The PDK used here is ASAP7 with modified .lib files: the timing, capacitance and power values were changed, while the .lef, .gds and wire RC files are unchanged. All results below are for the modified .lib, and differ from what the original PDK gives.

<file path="src/rtl/sub_bytes_iter_if.sv">
// sub_bytes_iter_if: handshake bundle between the cipher datapath and the SubBytes stage.
// Latency: none (wires only).
// Backpressure: i_valid/o_ready on the upstream side, o_valid/i_ready on the downstream side.
// Ports: i_valid, i_data[127:0], i_inverse, i_ready (into the stage); o_ready, o_valid, o_data[127:0] (out of it).
// Modports: slave = the SubBytes stage, master = the environment driving it.
interface sub_bytes_iter_if;
   logic         i_valid;
   logic         o_ready;
   logic [127:0] i_data;
   logic         i_inverse;
   logic         o_valid;
   logic         i_ready;
   logic [127:0] o_data;

   modport slave  (input  i_valid, i_data, i_inverse, i_ready,
                   output o_ready, o_valid, o_data);
   modport master (output i_valid, i_data, i_inverse, i_ready,
                   input  o_ready, o_valid, o_data);
endinterface

</file>
<file path="src/rtl/sub_bytes_iter.sv">
// sub_bytes_iter: iterative AES SubBytes, LANES arithmetic S-boxes applied to a 128-bit state per clock.
// Latency: o_valid rises after edge E+16/LANES, where E is the accepting edge; the next accept can follow 16/LANES+2 cycles after E.
// Backpressure: o_ready only in IDLE; the result is held in DONE until i_ready.
// Ports: clk, n_rst (async active-low), bus (sub_bytes_iter_if.slave).
// Option: define SUB_BYTES_INV_EN to build the inverse S-box path selected by i_inverse.
module sub_bytes_iter #(
   parameter int LANES = 4
) (
   input  logic             clk,
   input  logic             n_rst,
   sub_bytes_iter_if.slave  bus
);
   localparam int NPASS = 16 / LANES;
   localparam int CW    = (NPASS > 1) ? $clog2(NPASS) : 1;
   localparam logic [CW-1:0] LAST = CW'(NPASS - 1);

   typedef enum logic [1:0] {IDLE = 2'd0, BUSY = 2'd1, DONE = 2'd2} state_t;

   state_t        state;
   logic [127:0]  st;
   logic [CW-1:0] cnt;
   logic          inv;
   logic [127:0]  st_sub;

   // Multiply by x modulo x^8+x^4+x^3+x+1.
   function automatic logic [7:0] xtime(input logic [7:0] a);
      return {a[6:0], 1'b0} ^ (a[7] ? 8'h1b : 8'h00);
   endfunction

   function automatic logic [7:0] gf_mul(input logic [7:0] a, input logic [7:0] b);
      logic [7:0] p;
      logic [7:0] aa;
      p  = 8'h00;
      aa = a;
      for (int i = 0; i < 8; i++) begin
         if (b[i]) p = p ^ aa;
         aa = xtime(aa);
      end
      return p;
   endfunction

   // x^-1 = x^254 = x^2 * x^4 * ... * x^128; maps 0 to 0 without a special case.
   function automatic logic [7:0] gf_inv(input logic [7:0] x);
      logic [7:0] p;
      logic [7:0] s;
      p = 8'h01;
      s = x;
      for (int i = 1; i < 8; i++) begin
         s = gf_mul(s, s);
         p = gf_mul(p, s);
      end
      return p;
   endfunction

   function automatic logic [7:0] affine(input logic [7:0] b);
      return b ^ {b[6:0], b[7]} ^ {b[5:0], b[7:6]} ^ {b[4:0], b[7:5]} ^ {b[3:0], b[7:4]} ^ 8'h63;
   endfunction

`ifdef SUB_BYTES_INV_EN
   function automatic logic [7:0] inv_affine(input logic [7:0] b);
      return {b[6:0], b[7]} ^ {b[4:0], b[7:5]} ^ {b[1:0], b[7:2]} ^ 8'h05;
   endfunction

   // One inverter per lane, shared between directions: the affine step moves
   // to the other side of the inversion for InvS.
   function automatic logic [7:0] sbox(input logic [7:0] b, input logic sel_inv);
      logic [7:0] y;
      y = gf_inv(sel_inv ? inv_affine(b) : b);
      return sel_inv ? y : affine(y);
   endfunction
`else
   function automatic logic [7:0] sbox(input logic [7:0] b);
      return affine(gf_inv(b));
   endfunction

   logic unused_inverse;
   assign inv            = 1'b0;
   assign unused_inverse = bus.i_inverse ^ inv;
`endif

   // Byte k lives at st[127-8k -: 8]; this pass covers bytes cnt*LANES .. cnt*LANES+LANES-1.
   always_comb begin
      st_sub = st;
      for (int l = 0; l < LANES; l++) begin
         int idx;
         idx = int'(cnt) * LANES + l;
`ifdef SUB_BYTES_INV_EN
         st_sub[8*(15-idx) +: 8] = sbox(st[8*(15-idx) +: 8], inv);
`else
         st_sub[8*(15-idx) +: 8] = sbox(st[8*(15-idx) +: 8]);
`endif
      end
   end

   always_ff @(posedge clk or negedge n_rst) begin
      if (!n_rst) begin
         state <= IDLE;
         st    <= '0;
         cnt   <= '0;
`ifdef SUB_BYTES_INV_EN
         inv   <= 1'b0;
`endif
      end else begin
         case (state)
            IDLE: begin
               if (bus.i_valid) begin
                  st    <= bus.i_data;
                  cnt   <= '0;
`ifdef SUB_BYTES_INV_EN
                  inv   <= bus.i_inverse;
`endif
                  state <= BUSY;
               end
            end
            BUSY: begin
               st <= st_sub;
               if (cnt == LAST) begin
                  cnt   <= '0;
                  state <= DONE;
               end else begin
                  cnt <= cnt + CW'(1);
               end
            end
            DONE: begin
               if (bus.i_ready) state <= IDLE;
            end
            default: state <= IDLE;
         endcase
      end
   end

   assign bus.o_ready = (state == IDLE);
   assign bus.o_valid = (state == DONE);
   assign bus.o_data  = st;
endmodule

</file>
<file path="src/flat_wrapper.sv">
// flat-port wrapper written by rule: the top's interface ports become plain ports
module sub_bytes_iter_flat 
#(
   parameter int LANES = 4
)
  (clk, n_rst, bus_i_valid, bus_i_data, bus_i_inverse, bus_i_ready, bus_o_ready, bus_o_valid, bus_o_data);
  sub_bytes_iter_if bus_i ();
  input  logic clk;
  input  logic n_rst;
  input wire logic [$bits(bus_i.i_valid)-1:0] bus_i_valid;
  input wire logic [$bits(bus_i.i_data)-1:0] bus_i_data;
  input wire logic [$bits(bus_i.i_inverse)-1:0] bus_i_inverse;
  input wire logic [$bits(bus_i.i_ready)-1:0] bus_i_ready;
  output wire logic [$bits(bus_i.o_ready)-1:0] bus_o_ready;
  output wire logic [$bits(bus_i.o_valid)-1:0] bus_o_valid;
  output wire logic [$bits(bus_i.o_data)-1:0] bus_o_data;
  assign bus_i.i_valid = bus_i_valid;
  assign bus_i.i_data = bus_i_data;
  assign bus_i.i_inverse = bus_i_inverse;
  assign bus_i.i_ready = bus_i_ready;
  assign bus_o_ready = bus_i.o_ready;
  assign bus_o_valid = bus_i.o_valid;
  assign bus_o_data = bus_i.o_data;
  sub_bytes_iter #(.LANES(LANES)) u_core (.clk(clk), .n_rst(n_rst), .bus(bus_i));
endmodule
</file>
<file path="config.mk">
export PLATFORM = asap7
export DESIGN_NAME = sub_bytes_iter_flat
export DESIGN_NICKNAME = d
export VERILOG_FILES = /design/src/rtl/sub_bytes_iter_if.sv /design/src/rtl/sub_bytes_iter.sv /design/src/flat_wrapper.sv
export SDC_FILE = /design/constraint.sdc
export NUM_CORES = 2
export LEC_CHECK = 0
export BUFFER_PORTS_ARGS = -buffer_cell BUFx2_ASAP7_75t_R
export CORE_MARGIN = 1
export CORE_UTILIZATION = 65
export CORNER = TC
export DETAILED_ROUTE_END_ITERATION = 7
export HOLD_SLACK_MARGIN = 10.0
export PLACE_DENSITY = 0.93
export SLEW_MARGIN = 20
export SYNTH_ARGS = -nofsm -noshare
export SYNTH_HDL_FRONTEND = slang
export SYNTH_SLANG_ARGS = --single-unit
export TC_NLDM_LIB_FILES = /design/modified/asap7sc7p5t_AO_RVT_TT_nldm_211120.lib /design/modified/asap7sc7p5t_INVBUF_RVT_TT_nldm_220122.lib /design/modified/asap7sc7p5t_OA_RVT_TT_nldm_211120.lib /design/modified/asap7sc7p5t_SIMPLE_RVT_TT_nldm_211120.lib /design/modified/asap7sc7p5t_SEQ_RVT_TT_nldm_220123.lib
</file>
<file path="constraint.sdc">
# times in ps, capacitances in fF
create_clock -name clk -period 2830 [get_ports clk]
set_input_delay 283 -clock clk [delete_from_list [all_inputs] [get_ports clk]]
set_output_delay 283 -clock clk [all_outputs]
set_load 0.5 [all_outputs]
</file>
<file path="asap7_excerpts/config.mk">
# Some lines of asap7/config.mk
# The design's config.mk overrides what is set with ?=.
export DONT_USE_CELLS          = *x1p*_ASAP7* *xp*_ASAP7*
export DONT_USE_CELLS          += SDF* ICG*
export PLACE_DENSITY ?= 0.60
export MIN_ROUTING_LAYER       ?= M2
export MIN_CLK_ROUTING_LAYER   ?= M4
export MAX_ROUTING_LAYER       ?= M7
</file>
<file path="asap7_excerpts/tech.lef">
# Some lines of asap7/lef/asap7_tech_1x_201209.lef
LAYER M2
  TYPE ROUTING ;
  DIRECTION HORIZONTAL ;
  WIDTH 0.018 ;
  PITCH 0.045 0.036 ;
END M2
LAYER M3
  TYPE ROUTING ;
  DIRECTION VERTICAL ;
  PITCH 0.036 ;
  WIDTH 0.018 ;
END M3
LAYER M4
  TYPE ROUTING ;
  DIRECTION HORIZONTAL ;
  PITCH 0.048 ;
  WIDTH 0.024 ;
END M4
LAYER M5
  TYPE ROUTING ;
  DIRECTION VERTICAL ;
  PITCH 0.048 ;
  WIDTH 0.024 ;
END M5
LAYER M6
  TYPE ROUTING ;
  DIRECTION HORIZONTAL ;
  PITCH 0.064 ;
  WIDTH 0.032 ;
END M6
LAYER M7
  TYPE ROUTING ;
  DIRECTION VERTICAL ;
  PITCH 0.064 ;
  WIDTH 0.032 ;
  TYPE ROUTING ;
  DIRECTION VERTICAL ;
END M7
# Some lines of asap7/lef/asap7sc7p5t_28_R_1x_220121a.lef
SITE asap7sc7p5t
  CLASS CORE ;
  SIZE 0.054 BY 0.270 ;
END asap7sc7p5t
</file>
<file path="asap7_excerpts/setRC.tcl">
# Some lines of asap7/setRC.tcl
# Resistance in kohm and capacitance in fF, per um of wire. Final timing uses extracted values instead.
set_layer_rc -layer M2 -resistance 4.62311E-02 -capacitance 1.84542E-01
set_layer_rc -layer M3 -resistance 3.63251E-02 -capacitance 1.53955E-01
set_layer_rc -layer M4 -resistance 2.03083E-02 -capacitance 1.89434E-01
set_layer_rc -layer M5 -resistance 1.93005E-02 -capacitance 1.71593E-01
set_layer_rc -layer M6 -resistance 1.18619E-02 -capacitance 1.76146E-01
set_layer_rc -layer M7 -resistance 1.25311E-02 -capacitance 1.47030E-01
set_wire_rc -signal -resistance 3.23151E-02 -capacitance 1.73323E-01
set_wire_rc -clock -resistance 5.13971E-02 -capacitance 1.44549E-01
</file>
<file path="asap7_excerpts/modified/cells.lib">
/* modified .lib: these are not the original PDK's values */
/* Excerpt of the modified library that the flow read. It holds, for a selection of cell families,
   the type with the most total area after synthesis. Some cells of the worst setup path after
   layout are included. Some of that path's arcs have their delay table, with only the index points
   near the path's slews and loads. Where several tables fit an arc's edges, the slowest sets its
   delay; tables that set no delay on this path are left out. The other tables are samples, cut to
   their first index points. Units and nominal conditions, the same in each file, are given once.
   Everything else is left out. */
/* /design/modified/asap7sc7p5t_AO_RVT_TT_nldm_211120.lib (modified) */
library (asap7sc7p5t_AO_RVT_TT_nldm_211120) {
  delay_model : table_lookup;
  capacitive_load_unit (1,ff);
  leakage_power_unit : "1pW";
  time_unit : "1ps";
  voltage_unit : "1V";
  nom_voltage : 0.7;
  lu_table_template (delay_template_7x7_x1) {
    variable_1 : input_net_transition;
    variable_2 : total_output_net_capacitance;
  }
  cell (AO211x2_ASAP7_75t_R) {
    area : 0.23328;
    leakage_power () {
      value : 90.1272;
    }
    pin (Y) {
      direction : output;
      function : "(A1 * A2) + (B) + (C)";
    }
    pin (A1) {
      direction : input;
      capacitance : 0.83228;
      rise_capacitance : 0.818547;
      fall_capacitance : 0.83228;
    }
    pin (A2) {
      direction : input;
      capacitance : 0.784199;
      rise_capacitance : 0.77721;
      fall_capacitance : 0.784199;
    }
    pin (B) {
      direction : input;
      capacitance : 0.754523;
      rise_capacitance : 0.741921;
      fall_capacitance : 0.754523;
    }
    pin (C) {
      direction : input;
      capacitance : 0.791079;
      rise_capacitance : 0.791079;
      fall_capacitance : 0.789402;
    }
  }
  cell (AO21x2_ASAP7_75t_R) {
    area : 0.10206;
    pin (Y) {
      direction : output;
      function : "(A1 * A2) + (B)";
      timing () {
        related_pin : "A1";
        timing_sense : positive_unate;
        timing_type : combinational;
        cell_fall (delay_template_7x7_x1) {
          index_1 ("20, 40");
          index_2 ("2.88, 5.76, 11.52");
          values ( \
            "31.1569, 36.6809, 46.3701", \
            "37.1136, 42.6395, 52.3726" \
          );
        }
      }
    }
    pin (A1) {
      direction : input;
      capacitance : 0.511832;
      rise_capacitance : 0.511832;
      fall_capacitance : 0.504865;
    }
    pin (A2) {
      direction : input;
      capacitance : 0.526056;
      rise_capacitance : 0.526056;
      fall_capacitance : 0.525686;
    }
    pin (B) {
      direction : input;
      capacitance : 0.52665;
      rise_capacitance : 0.51999;
      fall_capacitance : 0.52665;
    }
  }
}
/* /design/modified/asap7sc7p5t_INVBUF_RVT_TT_nldm_220122.lib (modified) */
library (asap7sc7p5t_INVBUF_RVT_TT_nldm_211120) {
  lu_table_template (delay_template_7x7_x1) {
    variable_1 : input_net_transition;
    variable_2 : total_output_net_capacitance;
  }
  cell (BUFx2_ASAP7_75t_R) {
    area : 0.0729;
    leakage_power () {
      value : 100.955;
    }
    pin (Y) {
      direction : output;
      function : "A";
    }
    pin (A) {
      direction : input;
      capacitance : 0.475508;
      rise_capacitance : 0.475508;
      fall_capacitance : 0.475465;
    }
  }
  cell (BUFx3_ASAP7_75t_R) {
    area : 0.08748;
    pin (Y) {
      direction : output;
      function : "A";
      timing () {
        related_pin : "A";
        timing_sense : positive_unate;
        timing_type : combinational;
        cell_fall (delay_template_7x7_x1) {
          index_1 ("80, 160");
          index_2 ("23.04, 46.08, 92.16");
          values ( \
            "34.6549, 48.4122, 75.889", \
            "41.7346, 55.511, 83.0203" \
          );
        }
      }
    }
    pin (A) {
      direction : input;
      capacitance : 0.560335;
      rise_capacitance : 0.560335;
      fall_capacitance : 0.560314;
    }
  }
  cell (INVx1_ASAP7_75t_R) {
    area : 0.04374;
    leakage_power () {
      value : 23.533;
    }
    pin (Y) {
      direction : output;
      function : "!A";
    }
    pin (A) {
      direction : input;
      capacitance : 0.557935;
      rise_capacitance : 0.557935;
      fall_capacitance : 0.557682;
    }
  }
  cell (INVx2_ASAP7_75t_R) {
    area : 0.05832;
    pin (Y) {
      direction : output;
      function : "!A";
      timing () {
        related_pin : "A";
        timing_sense : negative_unate;
        timing_type : combinational;
        cell_fall (delay_template_7x7_x1) {
          index_1 ("80, 160, 320");
          index_2 ("23.04, 46.08");
          values ( \
            "57.7173, 89.2126", \
            "77.9535, 114.141", \
            "105.508, 155.113" \
          );
        }
      }
    }
    pin (A) {
      direction : input;
      capacitance : 1.07353;
      rise_capacitance : 1.07353;
      fall_capacitance : 1.07245;
    }
  }
}
/* /design/modified/asap7sc7p5t_OA_RVT_TT_nldm_211120.lib (modified) */
library (asap7sc7p5t_OA_RVT_TT_nldm_211120) {
  lu_table_template (delay_template_7x7_x1) {
    variable_1 : input_net_transition;
    variable_2 : total_output_net_capacitance;
  }
  cell (OA211x2_ASAP7_75t_R) {
    area : 0.11664;
    leakage_power () {
      value : 61.7939;
    }
    pin (Y) {
      direction : output;
      function : "(A1 * B * C) + (A2 * B * C)";
      timing () {
        related_pin : "A2";
        timing_sense : positive_unate;
        timing_type : combinational;
        cell_fall (delay_template_7x7_x1) {
          index_1 ("5, 10");
          index_2 ("1.44, 2.88");
          values ( \
            "33.4513, 37.6599", \
            "34.8602, 39.0563" \
          );
        }
      }
    }
    pin (A1) {
      direction : input;
      capacitance : 0.449045;
      rise_capacitance : 0.444473;
      fall_capacitance : 0.449045;
    }
    pin (A2) {
      direction : input;
      capacitance : 0.475555;
      rise_capacitance : 0.475319;
      fall_capacitance : 0.475555;
    }
    pin (B) {
      direction : input;
      capacitance : 0.362307;
      rise_capacitance : 0.362307;
      fall_capacitance : 0.356545;
    }
    pin (C) {
      direction : input;
      capacitance : 0.372098;
      rise_capacitance : 0.372098;
      fall_capacitance : 0.364188;
    }
  }
}
/* /design/modified/asap7sc7p5t_SIMPLE_RVT_TT_nldm_211120.lib (modified) */
library (asap7sc7p5t_SIMPLE_RVT_TT_nldm_211120) {
  lu_table_template (delay_template_7x7_x1) {
    variable_1 : input_net_transition;
    variable_2 : total_output_net_capacitance;
  }
  power_lut_template (power_template_7x7_x1) {
    variable_1 : input_transition_time;
    variable_2 : total_output_net_capacitance;
  }
  cell (AND2x2_ASAP7_75t_R) {
    area : 0.08748;
    leakage_power () {
      value : 89.8716;
    }
    pin (Y) {
      direction : output;
      function : "(A * B)";
      timing () {
        related_pin : "B";
        timing_sense : positive_unate;
        timing_type : combinational;
        cell_fall (delay_template_7x7_x1) {
          index_1 ("40, 80, 160");
          index_2 ("2.88, 5.76");
          values ( \
            "21.4397, 24.7744", \
            "27.3038, 30.831", \
            "35.6041, 39.3906" \
          );
        }
      }
      internal_power () {
        related_pin : "B";
        rise_power (power_template_7x7_x1) {
          index_1 ("5, 10");
          index_2 ("1.44, 2.88");
          values ( \
            "0.199611, 0.208647", \
            "0.195755, 0.204693" \
          );
        }
      }
    }
    pin (A) {
      direction : input;
      capacitance : 0.497826;
      rise_capacitance : 0.497826;
      fall_capacitance : 0.484206;
    }
    pin (B) {
      direction : input;
      capacitance : 0.542112;
      rise_capacitance : 0.541806;
      fall_capacitance : 0.542112;
    }
  }
  cell (MAJx2_ASAP7_75t_R) {
    area : 0.13122;
    leakage_power () {
      value : 78.6564;
    }
    pin (Y) {
      direction : output;
      function : "(A * B) + (A * C) + (B * C)";
      timing () {
        related_pin : "A";
        timing_sense : positive_unate;
        timing_type : combinational;
        cell_rise (delay_template_7x7_x1) {
          index_1 ("5, 10");
          index_2 ("1.44, 2.88");
          values ( \
            "22.8968, 26.9598", \
            "24.4554, 28.5103" \
          );
        }
      }
    }
    pin (A) {
      direction : input;
      capacitance : 0.633475;
      rise_capacitance : 0.633089;
      fall_capacitance : 0.633475;
    }
    pin (B) {
      direction : input;
      capacitance : 1.19537;
      rise_capacitance : 1.1859;
      fall_capacitance : 1.19537;
    }
    pin (C) {
      direction : input;
      capacitance : 1.01655;
      rise_capacitance : 1.01655;
      fall_capacitance : 1.01567;
    }
  }
  cell (NAND2x1_ASAP7_75t_R) {
    area : 0.08748;
    leakage_power () {
      value : 51.0919;
    }
    pin (Y) {
      direction : output;
      function : "(!A) + (!B)";
      timing () {
        related_pin : "A";
        timing_sense : negative_unate;
        timing_type : combinational;
        cell_rise (delay_template_7x7_x1) {
          index_1 ("20, 40");
          index_2 ("1.44, 2.88");
          values ( \
            "13.3157, 17.4576", \
            "17.9774, 22.8231" \
          );
        }
      }
    }
    pin (A) {
      direction : input;
      capacitance : 1.0793;
      rise_capacitance : 1.0793;
      fall_capacitance : 1.03983;
    }
    pin (B) {
      direction : input;
      capacitance : 1.07946;
      rise_capacitance : 1.07784;
      fall_capacitance : 1.07946;
    }
  }
  cell (NOR2x1_ASAP7_75t_R) {
    area : 0.08748;
    leakage_power () {
      value : 37.7489;
    }
    pin (Y) {
      direction : output;
      function : "(!A * !B)";
      timing () {
        related_pin : "A";
        timing_sense : negative_unate;
        timing_type : combinational;
        cell_rise (delay_template_7x7_x1) {
          index_1 ("20, 40, 80");
          index_2 ("11.52, 23.04, 46.08");
          values ( \
            "59.5108, 106.986, 201.849", \
            "65.3086, 112.674, 207.772", \
            "76.6685, 124.008, 219.156" \
          );
        }
      }
    }
    pin (A) {
      direction : input;
      capacitance : 1.12152;
      rise_capacitance : 1.07939;
      fall_capacitance : 1.12152;
    }
    pin (B) {
      direction : input;
      capacitance : 1.13924;
      rise_capacitance : 1.13924;
      fall_capacitance : 1.13648;
    }
  }
  cell (OR3x1_ASAP7_75t_R) {
    area : 0.08748;
    leakage_power () {
      value : 41.4903;
    }
    pin (Y) {
      direction : output;
      function : "(A) + (B) + (C)";
      timing () {
        related_pin : "C";
        timing_sense : positive_unate;
        timing_type : combinational;
        cell_fall (delay_template_7x7_x1) {
          index_1 ("5, 10, 20, 40");
          index_2 ("2.88, 5.76, 11.52");
          values ( \
            "35.6034, 45.3815, 63.5397", \
            "36.69, 46.4393, 64.6178", \
            "38.6459, 48.4271, 66.6055", \
            "42.222, 51.9756, 70.1916" \
          );
        }
      }
    }
    pin (A) {
      direction : input;
      capacitance : 0.65066;
      rise_capacitance : 0.65066;
      fall_capacitance : 0.648353;
    }
    pin (B) {
      direction : input;
      capacitance : 0.608368;
      rise_capacitance : 0.595917;
      fall_capacitance : 0.608368;
    }
    pin (C) {
      direction : input;
      capacitance : 0.608683;
      rise_capacitance : 0.59507;
      fall_capacitance : 0.608683;
    }
  }
  cell (TIEHIx1_ASAP7_75t_R) {
    area : 0.04374;
    leakage_power () {
      value : 0.587478;
    }
    pin (H) {
      direction : output;
      function : "1";
    }
  }
  cell (XNOR2x2_ASAP7_75t_R) {
    area : 0.16038;
    leakage_power () {
      value : 134.826;
    }
    pin (Y) {
      direction : output;
      function : "(A * B) + (!A * !B)";
      timing () {
        related_pin : "A";
        timing_sense : negative_unate;
        timing_type : combinational;
        when : "!B";
        cell_fall (delay_template_7x7_x1) {
          index_1 ("20, 40");
          index_2 ("1.44, 2.88, 5.76");
          values ( \
            "28.9044, 31.6162, 36.0621", \
            "32.4002, 35.1156, 39.5672" \
          );
        }
      }
      internal_power () {
        related_pin : "B";
        when : "!A";
        rise_power (power_template_7x7_x1) {
          index_1 ("5, 10, 20");
          index_2 ("1.44, 2.88, 5.76");
          values ( \
            "0.523969, 0.532356, 0.540597", \
            "0.519733, 0.527772, 0.535712", \
            "0.513495, 0.521534, 0.529925" \
          );
        }
      }
    }
    pin (A) {
      direction : input;
      capacitance : 0.729491;
      rise_capacitance : 0.726295;
      fall_capacitance : 0.729491;
    }
    pin (B) {
      direction : input;
      capacitance : 0.705261;
      rise_capacitance : 0.705261;
      fall_capacitance : 0.626827;
    }
  }
}
/* /design/modified/asap7sc7p5t_SEQ_RVT_TT_nldm_220123.lib (modified) */
library (asap7sc7p5t_SEQ_RVT_TT_nldm_220123) {
  lu_table_template (delay_template_7x7) {
    variable_1 : input_net_transition;
    variable_2 : total_output_net_capacitance;
  }
  power_lut_template (passive_power_template_7x1) {
    variable_1 : input_transition_time;
  }
  cell (DFFASRHQNx1_ASAP7_75t_R) {
    area : 0.37908;
    leakage_power () {
      value : 112.536;
    }
    pin (QN) {
      direction : output;
      function : "IQN";
      timing () {
        related_pin : "CLK";
        timing_sense : non_unate;
        timing_type : rising_edge;
        cell_rise (delay_template_7x7) {
          index_1 ("5, 10");
          index_2 ("11.52, 23.04");
          values ( \
            "87.879, 126.982", \
            "89.3495, 128.452" \
          );
        }
      }
    }
    pin (CLK) {
      direction : input;
      capacitance : 0.356432;
      rise_capacitance : 0.356432;
      fall_capacitance : 0.355044;
      internal_power () {
        when : "(!D * !RESETN * !SETN * !QN)";
        rise_power (passive_power_template_7x1) {
          index_1 ("5, 10, 20");
          values ( \
            "0.242983, 0.240338, 0.235897" \
          );
        }
      }
    }
    pin (D) {
      direction : input;
      capacitance : 0.432493;
      rise_capacitance : 0.432493;
      fall_capacitance : 0.430241;
    }
    pin (RESETN) {
      direction : input;
      capacitance : 0.569638;
      rise_capacitance : 0.569638;
      fall_capacitance : 0.567739;
    }
    pin (SETN) {
      direction : input;
      capacitance : 0.831176;
      rise_capacitance : 0.829475;
      fall_capacitance : 0.831176;
    }
    ff (IQN,IQNN) {
      clear : "!SETN";
      clocked_on : "CLK";
      next_state : "!D";
      preset : "!RESETN";
    }
  }
}
</file>
# results with the modified .lib
**Word level (Yosys, flattened, before mapping)**

Cells that the tools add are included.

- Register bits after elaboration: 132
- Bits of input ports: 133
- Output and inout bits: 130
- Logic and storage cells: 1,638

- Add/subtract/negate cells: 12
- Equal/unequal tests: 6
- Shift-type cells: 12
- Multiplexer cells: 825
- Bitwise gates (word level): 776
- Reductions and logical operators: 4

Operators by type and width:

| cell | count |
|---|---|
| $xor 8x8->8 | 744 |
| $mux 8 | 420 |
| $mux 5 | 368 |
| $bwmux 128 | 4 |
| $shift 8x33->128 const A | 4 |
| $shiftx 8x33->128 | 4 |
| $shiftx 128x32->8 | 3 |
| $pmux 128 s2 | 1 |
| $mux 128 | 1 |
| $shiftx 128x8->8 | 1 |
| $neg 32->33 | 3 |
| $sub 5x29->29 const A | 3 |
| $neg 8->33 | 1 |
| $mux 7 | 4 |
| $not 1->1 const A | 28 |
| $mux 6 | 4 |
| $mux 2 | 9 |
| $mux 4 | 4 |
| $not 4->4 | 4 |
| $mux 3 | 4 |
| $add 4x2->5 const B | 2 |
| $pmux 2 s3 | 1 |
| $add 4x1->5 const B | 1 |
| $sub 4x4->5 const A | 1 |
| 11 further kinds | 16 |

**Logic depth before layout (Yosys ltp)**

- Depth in word-level cells: 140
- Gate-level depth with buffers: 64
- Mapped depth without buffers: 51

**Least setup slack after synthesis**

OpenSTA, ideal clock, no wires.

- Path type: register to register
- Start point: register u_core.cnt[1]
- End point: register u_core.st[100] (netlist: u_core.bus.o_data[100])
- Setup time: 7.4 ps
- Arrival: 1,589.0 ps
- Data required time: 2,822.6 ps
- Path slack: 1,233.6 ps
- Stages on the path, launching flop included: 57
- Path buffers: 5
- Period minus slack after synthesis: 1,596.4 ps
- Cell sequence: DFFASRHQNx1 BUFx12f INVx4 BUFx12f BUFx12f AOI211x1 OA211x2 OA211x2 OR4x1 OA211x2 NOR2x1 OA21x2 AOI211x1 OR4x1 AO21x2 NAND2x1 AOI211x1 OA21x2 (+21 left out) XOR2x2 XOR2x2 XOR2x2 NAND2x1 XNOR2x2 XNOR2x1 XNOR2x2 XNOR2x2 XNOR2x2 XOR2x2 AND2x2 XNOR2x2 XNOR2x2 XNOR2x2 XOR2x2 XNOR2x2 XOR2x1 AO221x2

- Cells in the longest elaborated chain, start to end: 137
- Elaborated cells on any way between the ends: 1,588
- Those cells by class: 11 x add/sub; 12 x shift; 817 x mux; 748 x bitwise

RTL lines:

| item | RTL line | text |
|---|---|---|
| start: declaration | sub_bytes_iter.sv:21 | `logic [CW-1:0] cnt;` |
| start signal: assignment | sub_bytes_iter.sv:121 | `cnt <= cnt + CW'(1);` |
| $add 4x1->5 or $sub 4x4->5 (tied branches) | sub_bytes_iter.sv:86, sub_bytes_iter.sv:90 |  |
| $sub 5x29->29 or $shiftx 128x8->8 (tied branches) | sub_bytes_iter.sv:90 | `st_sub[8*(15-idx) +: 8] = sbox(st[8*(15-idx) +: 8]);` |
| $shiftx 128x32->8 (tied with other cells) | sub_bytes_iter.sv:90 |  |
| $mux 5 (tied with other cells) | sub_bytes_iter.sv:27 | `return {a[6:0], 1'b0} ^ (a[7] ? 8'h1b : 8'h00);` |
| $xor 8x8->8 (tied with other cells) | sub_bytes_iter.sv:27 |  |
| $xor 8x8->8 or $mux 8 (tied branches) | sub_bytes_iter.sv:36 | `if (b[i]) p = p ^ aa;` |
| $mux 8 or $xor 8x8->8 (tied branches) | sub_bytes_iter.sv:36 |  |
| $xor 8x8->8 or $mux 8 (tied branches) | sub_bytes_iter.sv:36 |  |
| (+118 left out) | -- |  |
| $mux 8 or $xor 8x8->8 (tied branches) | sub_bytes_iter.sv:36, sub_bytes_iter.sv:56 |  |
| $xor 8x8->8 (3 in a row) | sub_bytes_iter.sv:56 | `return b ^ {b[6:0], b[7]} ^ {b[5:0], b[7:6]} ^ {b[4:0], b[7:5]} ^ {b[3:0], b[7:4]} ^ 8'h63;` |
| $xor 8x8->8 or $not 4->4 (tied branches) | -- |  |
| $not 4->4 (no line) or $shiftx 8x33->128 (tied branches) | -- |  |
| $shiftx 8x33->128 or $bwmux 128 (tied branches) | sub_bytes_iter.sv:90 |  |
| $bwmux 128 (2 in a row) | sub_bytes_iter.sv:90 |  |
| $bwmux 128 * | sub_bytes_iter.sv:90 |  |
| $pmux 128 s2 * | sub_bytes_iter.sv:104 | `case (state)` |
| end signal: assignment | sub_bytes_iter.sv:107 | `st <= bus.i_data;` |
| end signal: assignment | sub_bytes_iter.sv:116 | `st <= st_sub;` |
| end: declaration | sub_bytes_iter.sv:20 | `logic [127:0] st;` |

Mark *: on every way between the ends. The rest lies on a longest branch, timed or not.
A chain may end at the register's enable or synchronous reset.

**Worst setup path after layout**

- Start point: register u_core.cnt[0]
- End point: register u_core.st[26] (netlist: u_core.bus.o_data[26])

Same word-level chain as after synthesis.

**Cells and area after synthesis, for the excerpt's cell types**

Cells by type:

| cell | count | total area (um2) |
|---|---|---|
| XNOR2x2 | 1,971 | 316.109 |
| AND2x2 | 1,031 | 90.192 |
| DFFASRHQNx1 | 132 | 50.039 |
| AO211x2 | 184 | 42.924 |
| NAND2x1 | 364 | 31.843 |
| OA211x2 | 261 | 30.443 |
| NOR2x1 | 322 | 28.169 |
| OR3x1 | 264 | 23.095 |
| BUFx2 | 251 | 18.298 |
| INVx1 | 275 | 12.028 |
| AO21x2 | 18 | 1.837 |
| BUFx3 | 16 | 1.400 |
| MAJx2 | 1 | 0.131 |
| INVx2 | 2 | 0.117 |
| TIEHIx1 | 1 | 0.044 |
| types not in the excerpt (47) | 2,619 | 322.087 |
| total | 7,712 | 968.754 |

**Worst setup path after layout, arc by arc**

With extracted wires. A load is pins plus wire; the timer also models wire resistance, so a delay can differ from the table's value at that load.

- Path type: register to register
- Launch clock arrival: 44.4 ps

Arcs:

| cell | timing arc | edge in and out | input wire delay (ps) | slew at the input (ps) | load capacitance (fF) | cell delay (ps) | arrival at the output (ps) |
|---|---|---|---|---|---|---|---|
| DFFASRHQNx1 | CLK to QN | rise to rise | 0.0 | 9.7 | 19.66 | 114.5 | 158.9 |
| INVx2 | A to Y | rise to fall | 0.9 | 162.9 | 31.06 | 79.7 | 239.5 |
| BUFx3 | A to Y | fall to fall | 2.7 | 134.1 | 30.63 | 35.7 | 277.9 |
| OA211x2 | C to Y | fall to fall | 13.3 | 61.8 | 5.06 | 69.7 | 360.9 |
| NOR2x1 | A to Y | fall to rise | 2.1 | 32.5 | 13.09 | 67.7 | 430.7 |
| XNOR2x2 | B to Y | rise to fall | 3.6 | 131.5 | 2.59 | 41.7 | 476.0 |
| OA21x2 | A2 to Y | fall to fall | 0.1 | 13.5 | 1.10 | 26.9 | 503.0 |
| OAI22x1 | B1 to Y | fall to rise | 0.1 | 10.8 | 0.84 | 15.0 | 518.2 |
| XNOR2x2 | A to Y | rise to fall | 0.1 | 27.9 | 1.62 | 30.6 | 548.9 |
| XOR2x2 | B to Y | fall to rise | 0.1 | 9.5 | 23.50 | 55.8 | 604.8 |
| AOI21x1 | A2 to Y | rise to fall | 9.2 | 91.9 | 2.09 | 24.5 | 638.5 |
| OA21x2 | A1 to Y | fall to fall | 0.1 | 29.0 | 1.54 | 31.7 | 670.3 |
| (+29 left out) | -- | -- | -- | -- | -- | -- | -- |
| AO211x2 | C to Y | fall to fall | 0.2 | 18.0 | 9.82 | 39.2 | 1,738.9 |
| AND2x2 | B to Y | fall to fall | 2.4 | 41.3 | 3.63 | 22.4 | 1,763.7 |
| OR3x1 | C to Y | fall to fall | 0.2 | 11.5 | 3.25 | 38.1 | 1,802.0 |
| AO21x2 | A1 to Y | fall to fall | 0.2 | 28.1 | 4.61 | 36.6 | 1,838.8 |
| NAND2x1 | A to Y | fall to rise | 0.6 | 22.4 | 2.67 | 17.4 | 1,856.8 |
| XNOR2x2 | B to Y | rise to fall | 0.2 | 23.9 | 0.68 | 27.8 | 1,884.8 |
| OA211x2 | A2 to Y | fall to fall | 0.1 | 7.1 | 0.66 | 31.8 | 1,916.7 |
| OR2x2 | B to Y | fall to fall | 0.1 | 13.5 | 1.17 | 23.3 | 1,940.0 |
| XNOR2x1 | B to Y | fall to rise | 0.1 | 9.6 | 3.24 | 15.8 | 1,955.9 |
| XNOR2x2 | A to Y | rise to fall | 0.4 | 26.8 | 3.66 | 33.9 | 1,990.2 |
| XNOR2x1 | B to Y | fall to rise | 0.2 | 15.0 | 7.04 | 25.9 | 2,016.3 |
| AO221x1 | B1 to Y | rise to rise | 5.3 | 56.3 | 0.55 | 34.0 | 2,055.6 |

- Arrival: 2,055.7 ps
- Data required time: 2,853.3 ps
- Path slack: 797.6 ps

# results with the modified .lib
==> reports/results.txt <==
The flow ran to the end, and the final reports show no timing, DRC or antenna violations. After synthesis, the cell types taking the most area are XNOR2x2_ASAP7_75t_R, AND2x2_ASAP7_75t_R, DFFASRHQNx1_ASAP7_75t_R, AO211x2_ASAP7_75t_R, AO21x1_ASAP7_75t_R. The floorplan core area is 1478 um2, and the overall fraction of global-route tracks in use is 16.63%. On the final layout, the worst clock skew is 8.180 ps. For the pin with the worst max-slew slack, the measured transition is 232.1 ps.

Share of the yosys chip area belonging to registers: 5.165%. Clock-pin slew was measured on the worst setup and hold paths at 10 ps. Setup repair after global routing left no endpoint under its margin.

The run gives 1649 um2 as the overall die area. The worst flop-to-flop path startpoint was u_core.cnt[0]. The number of buffer cells added on primary ports works out to 261. The most frequently used flop master after synthesis is DFFASRHQNx1_ASAP7_75t_R. The final layout contains routed wiring with a total length of 23890 um. The dominant cell type by area after synthesis is XNOR2x2_ASAP7_75t_R. Leaving out fill and tap cells, the most frequent cell in the layout is XNOR2x2_ASAP7_75t_R. The maximum cell stage delay along the critical path came out at 115 ps. The remaining number of nets flagged by the antenna check after routing was 0. Most common cell type on the critical path: OA211x2_ASAP7_75t_R. The routed layout has 74320 vias.

The worst setup path is of the reg2reg kind. The detailed router finished its first iteration with 2136 violations. After detailed routing, the average wire length per cell comes to 2.929 um. The tools report the number of sinks on the clock net as 132.

The run gives 1 as the count of yosys warnings during synthesis. The worst pin sits at a relative slew slack of 27.45%. After synthesis, the netlist uses 62 different library cells. The number of global-route vias before repair was 66370; the final count of hold timing violations was 0. The number of gates resized after CTS is 0.

The first global-routing pass estimated 35760 um of wire. The logs give 5 for the first-pass detailed-route iteration total and 7712 for the synthesized netlist cell count. Of all nets on the critical path, the largest fanout is 29.

The type of the worst min-delay path is reg2reg. The number of max-slew violations in the final report was 0. The critical hold path startpoint was u_core.bus.o_data[8].

The tools report the clock tree root driver cell as BUFx8_ASAP7_75t_R. The floorplan step set the die height to 40.61 um. Global routing finished with a remaining overflow of 0. The setup-violating endpoint count in the final report is 0, and the deepest clock path buffer count is 2. The post-route netlist has 57.18% of its cells at a drive strength greater than 1. After synthesis, the mean cell area works out to 0.1256 um2. The initial utilization of the core area, before any placement, comes to 65.53%.

For the placed wire-length estimate after detailed placement, the log shows 18540 um. The cell at the slowest stage of the critical path is DFFASRHQNx1_ASAP7_75t_R. The share of Yosys cell area claimed by the top area cell type was 32.63%.

Entering global routing, the biggest net connects 93 pins. Clock tree synthesis inserted a total of 17 buffers. The number of H-tree branching levels is 4, and the cell depth of the worst flop-to-flop path is 52.

The path with the worst hold slack has its endpoint at u_core.bus.o_data[8]. In the final design database the tool counted 7924 nets. The worst setup path is captured at a flip-flop. For the worst-skew pair, the clock arrives at the later sink with an insertion delay of 49 ps.

Reg-to-reg setup timing slack: 798 ps. Post-CTS timing repair inserted 0 buffers for setup. In the synthesized netlist the async set-or-reset flop fraction comes to 100.0%. Dividing the detail-routed via count by the number of cells gives 9.109. Across the run, the number of max-cap violations was 0.

Kind of start point of the critical path: a flip-flop. Timing would allow up to 0.4920 GHz. After layout, the worst path uses 71.82% of the clock period.

Subtracting the final worst setup slack from the clock period gives 2032 ps. The layout has 6601 filler cells. Row generation in the floorplan step produced 142 rows. TritonCTS built the clock tree. The repair_antennas step left the layout with diodes totalling 0. The worst hold path cell count is 2, and the DRC violation count after routing is 0. The worst register-to-register path ends at u_core.bus.o_data[26]. In this run the cell area of the synthesized design comes to 968.8 um2. The arrival time reported for the critical path endpoint came out at 2056 ps. Measured along the x axis, the die boundary spans 40.61 um.

The synthesized design contains 132 register bits. The number of placed I/O pins came out at 263. The final sum of negative setup slack was 0 ps.

The global placement routability congestion came out at 0.6368. Relative to the synthesized area, the layout overhead comes to 1.041%. For the required time of the worst setup path, the log shows 2853 ps. The library cells used most frequently in the layout, excluding fill and tap cells, are XNOR2x2_ASAP7_75t_R, AND2x2_ASAP7_75t_R, AO21x1_ASAP7_75t_R. The tools report the number of hold buffers added after cts as 0.
==> per-stage QoR <==
stage,area (um2),hold slack (ps),utilization (%),std cells,worst slack (ps)
after floorplan,974.5,68.96,-,7843,1234
after global placement,972.2,72.41,65.76,8128,867.3
after detailed placement,972.2,72.20,65.76,8128,843.3
after CTS,978.8,72.85,66.22,8159,838.0
after global routing,978.8,75.13,66.22,8159,749.8
final,978.8,73.26,66.22,8159,797.6
==> state kept, by name, indices dropped and copies added, names as in the netlist <==
register,count
u_core.bus.o_data,128
u_core.cnt,2
u_core.state,2
==> layer usage <==
layer | GRT usage (%) | vias up | share of wire (%) | routed length (um)
M3 | 36.00 | 6749 | 51 | 12170
M6 | 0.003737 | 0 | 0.075 | 18
M1 | - | 26540 | - | -
M2 | 35.95 | 40230 | 31 | 7376
M5 | 3.802 | 18 | 3.6 | 856
M7 | 0.006691 | - | 0 | 0
M4 | 4.561 | 783 | 15 | 3472
==> worst max path at each step <==
| stage | start | endpoint | depth (start not counted) | slack [ps] |
|---|---|---|---|---|
| 5_1_grt | u_core.cnt[0] | u_core.bus.o_data[92] | 52 | 750 |
| 2_1_floorplan | u_core.cnt[1] | u_core.bus.o_data[100] | 56 | 1234 |
| 3_3_place_gp | u_core.cnt[0] | u_core.bus.o_data[26] | 52 | 867 |
| 3_5_place_dp | u_core.cnt[0] | u_core.bus.o_data[92] | 52 | 843 |
| 6_report | u_core.cnt[0] | u_core.bus.o_data[26] | 52 | 798 |
| 4_1_cts | u_core.cnt[0] | u_core.bus.o_data[92] | 52 | 838 |
==> cells by family after synthesis <==
family	after synthesis	synth area share (%)
other	1	0.004515
and+or+nand+nor	2747	26.42
adders and majority gates	1	0.01355
buffers and inverters	623	4.663
AOI/OAI and AO/OA	1880	25.01
DFF	132	5.165
xor gates and xnor gates	2328	38.73
==> cell type report <==
class | instances | area [um2] | share of cell area, %
well taps | 356 | 10.38 | 1.061
multi-input cells | 6956 | 873.5 | 89.24
flip-flops and latches | 132 | 50.04 | 5.112
clock inverters | 11 | 0.9477 | 0.09682
tie cells | 132 | 5.774 | 0.5898
repair buffers | 274 | 20.22 | 2.066
inverters | 278 | 12.23 | 1.250
clock buffers | 20 | 5.745 | 0.5869
==> Yosys cell counts, drive strengths merged, types with 97 or more instances <==
library cell and number:
INV 278, AOI211 100, BUF 345, AO221 174, AND3 336, XOR2 242
AOI21 97, OA21 270, AO21 452, OR3 267, AND2 1040, OA211 261
DFFASRHQN 132, AO211 184, OAI21 109, NAND2 366, XNOR2 2086, NOR2 325
==> worst max-delay path, delay by kind of cell (launching register included) <==
kind / cells / cell delay, ps
buf+inv: 2 / 115
simple gates: 17 / 553
compound gates: 22 / 818
xor+xnor: 11 / 349
flops: 1 / 115
Power is left out: the tool's default activity adds up to more than one toggle a clock period on the data nets, which glitch-free logic cannot reach.
